<file path="config.mk">
export PLATFORM = asap7
export DESIGN_NAME = commit_trace_buffer
export DESIGN_NICKNAME = d
export VERILOG_FILES = /design/src/rtl/commit_trace_buffer.sv
export SDC_FILE = /design/constraint.sdc
export NUM_CORES = 2
export LEC_CHECK = 0
export BUFFER_PORTS_ARGS = -buffer_cell BUFx4_ASAP7_75t_R
export CAP_MARGIN = 10
export CORE_ASPECT_RATIO = 0.9
export CORE_MARGIN = 1
export CORE_UTILIZATION = 56
export CORNER = BC
export DETAILED_ROUTE_END_ITERATION = 8
export PLACE_DENSITY = 0.91
export SLEW_MARGIN = 20
export SYNTH_ARGS = -nofsm -noshare
export SYNTH_HDL_FRONTEND = slang
export SYNTH_SLANG_ARGS = --single-unit
</file>
<file path="constraint.sdc">
# times in ps, capacitances in fF
create_clock -name clk -period 300 [get_ports clk]
set_input_delay 30 -clock clk [delete_from_list [all_inputs] [get_ports clk]]
set_output_delay 30 -clock clk [all_outputs]
set_load 5 [all_outputs]
</file>
<file path="src/rtl/commit_trace_buffer.sv">
// commit_trace_buffer
// Captures up to two retiring instructions per cycle (slot0 older) from the
// dual-issue commit stage. The trace-relevant ones are kept in program order
// in a first-word-fall-through FIFO and drained one per cycle over a
// valid/ready port. The block also keeps retire, cycle and branch-prediction
// counters.
module commit_trace_buffer #(
    parameter int DEPTH        = 16,
    parameter bit TRACE_FILTER = 1'b1
) (
    input  logic        clk,
    input  logic        reset,
    input  logic        c0_valid,
    input  logic [31:0] c0_pc,
    input  logic [3:0]  c0_wstrb,
    input  logic [4:0]  c0_dest,
    input  logic [31:0] c0_wdata,
    input  logic        c0_br_op,
    input  logic        c0_pred_ok,
    input  logic        c1_valid,
    input  logic [31:0] c1_pc,
    input  logic [3:0]  c1_wstrb,
    input  logic [4:0]  c1_dest,
    input  logic [31:0] c1_wdata,
    input  logic        c1_br_op,
    input  logic        c1_pred_ok,
    output logic        commit_stall,
    output logic        trace_valid,
    input  logic        trace_ready,
    output logic [31:0] trace_pc,
    output logic [4:0]  trace_dest,
    output logic [31:0] trace_wdata,
    output logic [3:0]  trace_wstrb,
    output logic        overflow,
    output logic [31:0] inst_count,
    output logic [31:0] cycle_count,
    output logic [31:0] br_count,
    output logic [31:0] br_hit
);
    localparam int AW = $clog2(DEPTH);
    localparam int CW = AW + 1;

    // Bytes whose strobe is clear carry no defined data; force them to zero.
    function automatic logic [31:0] mask_wdata(input logic [31:0] d, input logic [3:0] s);
        logic [31:0] m;
        for (int b = 0; b < 4; b++) begin
            m[b*8 +: 8] = s[b] ? d[b*8 +: 8] : 8'h00;
        end
        return m;
    endfunction

    logic [31:0]   r_pc    [DEPTH];
    logic [4:0]    r_dest  [DEPTH];
    logic [31:0]   r_wdata [DEPTH];
    logic [3:0]    r_wstrb [DEPTH];
    logic [AW-1:0] r_wr_ptr;
    logic [AW-1:0] r_rd_ptr;
    logic [CW-1:0] r_count;
    logic          r_overflow;
    logic [31:0]   r_inst_count;
    logic [31:0]   r_cycle_count;
    logic [31:0]   r_br_count;
    logic [31:0]   r_br_hit;

    logic          w_q0;
    logic          w_q1;
    logic [CW-1:0] w_free;
    logic [1:0]    w_n_wr;
    logic          w_drop;
    logic          w_deq;
    logic [31:0]   w_first_pc;
    logic [4:0]    w_first_dest;
    logic [31:0]   w_first_wdata;
    logic [3:0]    w_first_wstrb;
    logic [AW-1:0] w_wr_ptr_p1;

    // Slot qualification, space check against the registered count, and write selection.
    always_comb begin
        w_q0   = c0_valid && (!TRACE_FILTER || ((c0_wstrb != 4'h0) && (c0_dest != 5'd0)));
        w_q1   = c1_valid && (!TRACE_FILTER || ((c1_wstrb != 4'h0) && (c1_dest != 5'd0)));
        w_free = CW'(DEPTH) - r_count;
        w_n_wr = 2'd0;
        w_drop = 1'b0;
        case ({w_q0, w_q1})
            2'b11: begin
                if (w_free >= CW'(2)) begin
                    w_n_wr = 2'd2;
                end else if (w_free == CW'(1)) begin
                    w_n_wr = 2'd1;
                    w_drop = 1'b1;
                end else begin
                    w_drop = 1'b1;
                end
            end
            2'b10, 2'b01: begin
                if (w_free >= CW'(1)) begin
                    w_n_wr = 2'd1;
                end else begin
                    w_drop = 1'b1;
                end
            end
            default: begin
                w_n_wr = 2'd0;
            end
        endcase
        w_deq = (r_count != CW'(0)) && trace_ready;
        // The older qualifying slot always lands at wr_ptr.
        if (w_q0) begin
            w_first_pc    = c0_pc;
            w_first_dest  = c0_dest;
            w_first_wdata = mask_wdata(c0_wdata, c0_wstrb);
            w_first_wstrb = c0_wstrb;
        end else begin
            w_first_pc    = c1_pc;
            w_first_dest  = c1_dest;
            w_first_wdata = mask_wdata(c1_wdata, c1_wstrb);
            w_first_wstrb = c1_wstrb;
        end
        w_wr_ptr_p1 = r_wr_ptr + AW'(1);
    end

    // FIFO storage; contents need no reset because occupancy gates visibility.
    always_ff @(posedge clk) begin
        if (w_n_wr != 2'd0) begin
            r_pc[r_wr_ptr]    <= w_first_pc;
            r_dest[r_wr_ptr]  <= w_first_dest;
            r_wdata[r_wr_ptr] <= w_first_wdata;
            r_wstrb[r_wr_ptr] <= w_first_wstrb;
        end
        if (w_n_wr == 2'd2) begin
            r_pc[w_wr_ptr_p1]    <= c1_pc;
            r_dest[w_wr_ptr_p1]  <= c1_dest;
            r_wdata[w_wr_ptr_p1] <= mask_wdata(c1_wdata, c1_wstrb);
            r_wstrb[w_wr_ptr_p1] <= c1_wstrb;
        end
    end

    // Pointers, occupancy and the sticky drop flag.
    always_ff @(posedge clk) begin
        if (reset) begin
            r_wr_ptr   <= '0;
            r_rd_ptr   <= '0;
            r_count    <= '0;
            r_overflow <= 1'b0;
        end else begin
            r_wr_ptr   <= r_wr_ptr + AW'(w_n_wr);
            r_rd_ptr   <= r_rd_ptr + AW'(w_deq);
            r_count    <= r_count + CW'(w_n_wr) - CW'(w_deq);
            r_overflow <= r_overflow | w_drop;
        end
    end

    // Retire, cycle and branch-prediction counters (unfiltered, wrap at 2^32).
    always_ff @(posedge clk) begin
        if (reset) begin
            r_inst_count  <= 32'd0;
            r_cycle_count <= 32'd0;
            r_br_count    <= 32'd0;
            r_br_hit      <= 32'd0;
        end else begin
            r_cycle_count <= r_cycle_count + 32'd1;
            r_inst_count  <= r_inst_count + {31'd0, c0_valid} + {31'd0, c1_valid};
            r_br_count    <= r_br_count + {31'd0, c0_valid & c0_br_op}
                                        + {31'd0, c1_valid & c1_br_op};
            r_br_hit      <= r_br_hit + {31'd0, c0_valid & c0_br_op & c0_pred_ok}
                                      + {31'd0, c1_valid & c1_br_op & c1_pred_ok};
        end
    end

    assign commit_stall = (w_free < CW'(2));
    assign trace_valid  = (r_count != CW'(0));
    assign trace_pc     = trace_valid ? r_pc[r_rd_ptr]    : 32'h0;
    assign trace_dest   = trace_valid ? r_dest[r_rd_ptr]  : 5'd0;
    assign trace_wdata  = trace_valid ? r_wdata[r_rd_ptr] : 32'h0;
    assign trace_wstrb  = trace_valid ? r_wstrb[r_rd_ptr] : 4'h0;
    assign overflow     = r_overflow;
    assign inst_count   = r_inst_count;
    assign cycle_count  = r_cycle_count;
    assign br_count     = r_br_count;
    assign br_hit       = r_br_hit;
endmodule

</file>
==> qor.csv <==
stage;metric;value;unit
cells_and_area;multi-input logic area;518.5;µm²
timing;skew final;10.27;ps
clock_tree;CTS tree;done;
critical_path;reg2reg end;r_wdata[4][5]$_DFFE_PP_;
clock_tree;clock-pin transition on the worst setup and hold timing paths;20;ps
clock_tree;Clock Path Buffers;3;
cells_and_area;Register Area;382.1;µm²
grt;vias in the first global route;77954;
grt;largest net degree at the start of global routing;86;
placed_design;Final GP Congestion;0.6377;
route;drt pass-1 iters;6;
route;Via Count;91894;
cells_and_area;Layout area overhead;14.27;%
pwr;Worst IR Drop VDD;10.17;mV
floorplan;Die Span X;46.76;µm
cells_and_area;Finished Layout Cells;9181;
route;M4 Wirelength;8.272;mm
route;Routed M3 length;15.64;mm
route;drt total wl;34.25;mm
clock_tree;clock root cell;BUFx16f;
floorplan;Rows;148;
run_status;status;complete, but fails checks;
critical_path;CP Launch Point;r_rd_ptr[2]$_SDFF_PP0_;
floorplan;initial core utilization;56.52;%
placed_design;Port Buffers;358;
critical_path;Worst EP arrival;345;ps
critical_path;R2R setup slack;-4;ps
placed_design;DP Wirelength;20.03;mm
route;routed length per instance;3.730;µm
clock_tree;H-tree lvl count;3;
route;Routed Antenna Nets;0;
critical_path;Setup CP Type;reg2out;
placed_design;dpl ws;-11.77;ps
critical_path;required time of the worst setup path;270;ps
route;drc violations;0;
synthesis;most frequent cells after synthesis;DFFHQNx1 (1310), INVx1 (1121), AO21x1 (1103);
synthesis;Synth Flop Type;DFFHQNx1;
synthesis;Net Count, Synth;8391;
synthesis;cell count after synthesis;8231;
synthesis;synthesized area per cell;0.1227;µm²
synthesis;register area share after synthesis;37.83;%
synthesis;ys async rst share;0;%
synthesis;area share of the largest cell type after synthesis;37.83;%
critical_path;Worst Reg-to-Reg Cells;10;
cells_and_area;Fillers;6637;
grt;first-pass GRT wire length;46.60;mm
critical_path;r2r startpoint;r_count[2]$_SDFF_PP0_;
timing;final hold viol count;0;
critical_path;Setup crit end;trace_wdata[7];
critical_path;startpoint types;flop;
critical_path;Worst Path Max Fanout;82;
cells_and_area;nets;8922;
worst_hold_path;hold crit path type;in2reg;
synthesis;#FFs+latches synth;1310;
placed_design;placed cells;8686;
pwr;sw frac;33.06;%
clock_tree;CTS Buf Count;67;
cells_and_area;ant diodes;0;
timing;Rel. slew slack;38.41;%
synthesis;top cells by area, synth;DFFHQNx1 (38%), AO21x1 (9.6%), AO22x1 (8.6%);
flow_run;Max Cap Violations;0;
timing;Slew Limit Fails;0;
worst_hold_path;Hold Crit Depth;6;
floorplan;die height;42.29;µm
floorplan;Core Region;0.001787;mm²
clock_tree;worst skew pair latency;81;ps
synthesis;cell accounting for the most synthesized area;DFFHQNx1;
timing;worst slew pin tran;197.1;ps
synthesis;number of distinct library cells after synthesis;42;
grt;GRT overflow;0;
timing;fin crit share;124.9;%
cells_and_area;layout cell share with drive strength beyond 1;28.41;%
route;M2 wire length;8.053;mm
pwr;cell internal pwr;0.02010;W
floorplan;# IOs;359;
synthesis;Synth warnings;1;
timing;FMAX;2.669;GHz
timing;Final setup violation count;93;
timing;worst setup margin;-74.74;ps
synthesis;Post-Syn Area;0.001010;mm²
timing;min Tclk post-route;374.7;ps
clock_tree;clk sink count;1310;
pwr;clock power share;20.4;%
run_status;violated checks;setup timing;
pwr;Switch Pwr;0.009929;W
route;first-iteration detailed-routing DRC count;3423;
floorplan;total die area;0.001977;mm²
pwr;Power per Cell Area;26020;mW/mm²
grt;global-route usage over all layers;18.80;%
timing;RSZ-0062 raised after global routing;yes;
pwr;Pleak;841.3;nW
pwr;Seq pwr share;35.8;%
synthesis;most frequent cell after synthesis;DFFHQNx1;
critical_path;Worst setup EP type;output pin;
route;via/cell ratio;10.01;
pwr;combinational share of power;43.8;%
==> power by group through the flow <==
stage	sequential [W]	combinational [W]	clock (W)
2_1_floorplan	0.0108	0.00882	0
3_3_place_gp	0.0109	0.0108	0
3_5_place_dp	0.0109	0.0110	0
4_1_cts	0.0107	0.0114	0.00603
5_1_grt	0.0108	0.0134	0.00622
6_report	0.0107	0.0132	0.00613
==> worst min path at each step <==
stage	from	end	slack, ps
floorplan	r_wdata[10][13]$_DFFE_PP_	r_wdata[10][13]$_DFFE_PP_	34
global placement	r_wdata[2][15]$_DFFE_PP_	r_wdata[2][15]$_DFFE_PP_	35
detailed placement	r_wdata[10][22]$_DFFE_PP_	r_wdata[10][22]$_DFFE_PP_	35
CTS	c0_wdata[10]	r_wdata[10][10]$_DFFE_PP_	0.2
global route	c1_dest[0]	r_dest[2][0]$_DFFE_PP_	6
finish	c0_wdata[16]	r_wdata[12][16]$_DFFE_PP_	8
==> final cells by class <==
| class | instances | area share [%] |
|---|---|---|
| Timing Repair inverter | 3 | 0.02527 |
| Sequential cell | 1310 | 33.11 |
| Multi-Input combinational cell | 4922 | 44.94 |
| Tap cell | 371 | 0.9375 |
| Clock buffer | 102 | 3.149 |
| Clock inverter | 15 | 0.1466 |
| Timing Repair Buffer | 1336 | 13.40 |
| Inverter | 1122 | 4.289 |
==> kinds of logic (layout without fill, tap and decap cells) <==
family | after synthesis | in the layout | synth area share, %
fa+ha+maj | 5 | 5 | 0.1011
simple gates | 1589 | 1589 | 14.06
xor+xnor | 36 | 36 | 0.5717
buf+inv | 1999 | 2578 | 11.32
flops | 1310 | 1310 | 37.83
compound gates | 3292 | 3292 | 36.12
==> cell usage in the layout, fill, tap and decap left out, types with 36 or more instances in the layout <==
cell type and instances:
BUFx6f 318, AO22x1 665, BUFx2 250, AND2x2 92, DFFHQNx1 1305, BUFx3 352
BUFx4 305, OR3x1 338, AOI211x1 65, BUFx12f 58, OA21x2 79, BUFx4f 36
NAND2x2 62, AND3x1 304, AND4x1 42, AO32x1 350, BUFx24 77, AO21x1 1103
AOI21x1 268, NAND2x1 601, OA211x2 673, OAI21x1 54, INVx1 1114
==> worst max-delay path, cell delays in order (launching register included) <==
cell and delay [ps]:
DFFHQNx3 61, BUFx24 29, OR3x1 47, OA211x2 29, OA21x2 18, BUFx4 22
==> flip-flops by register name, summed over array words and instances (netlist names) <==
| register | count |
|---|---|
| overflow | 1 |
| r_wstrb | 64 |
| cycle_count | 32 |
| r_pc | 512 |
| r_wdata | 512 |
| br_hit | 32 |
| r_count | 5 |
| inst_count | 32 |
| br_count | 32 |
| r_rd_ptr | 4 |
| r_dest | 80 |
| r_wr_ptr | 4 |
==> through the flow <==
| step | power (W) | cell area (µm²) | util, % | TNS, ps | hold slack, ps |
|---|---|---|---|---|---|
| finish | 0.03003 | 1154 | 64.59 | -4400 | 8.087 |
| CTS | 0.02816 | 1127 | 63.06 | -4144 | 0.1926 |
| global route | 0.03039 | 1154 | 64.59 | -4398 | 6.051 |
| detailed placement | 0.02191 | 1064 | 59.55 | -867.4 | 35.18 |
| global placement | 0.02173 | 1064 | 59.55 | -551.7 | 34.62 |
| floorplan | 0.01964 | 1011 | - | -1728 | 34.02 |
==> metal layers <==
layer | part of all wire, % | GRT usage (%) | vias to the layer above
M3 | 46 | 37.16 | 13448
M4 | 24 | 9.926 | 2310
M5 | 5.9 | 5.960 | 238
M7 | 0.20 | 0.2088 | -
M6 | 0.58 | 0.1515 | 24
M2 | 24 | 39.09 | 45760
M1 | - | - | 30114
==> what timing repair did <==
item / CTS / global route
cloned: 6 / 53
setup buffers: 14 / 64
pin swaps: 26 / 75
endpoints found under the setup margin: 74 / 84
hold buffers: 242 / 0
endpoints found under the hold margin: 923 / 0
resized for setup: 102 / 291
Note: power is estimated with default switching activity, not from simulation.
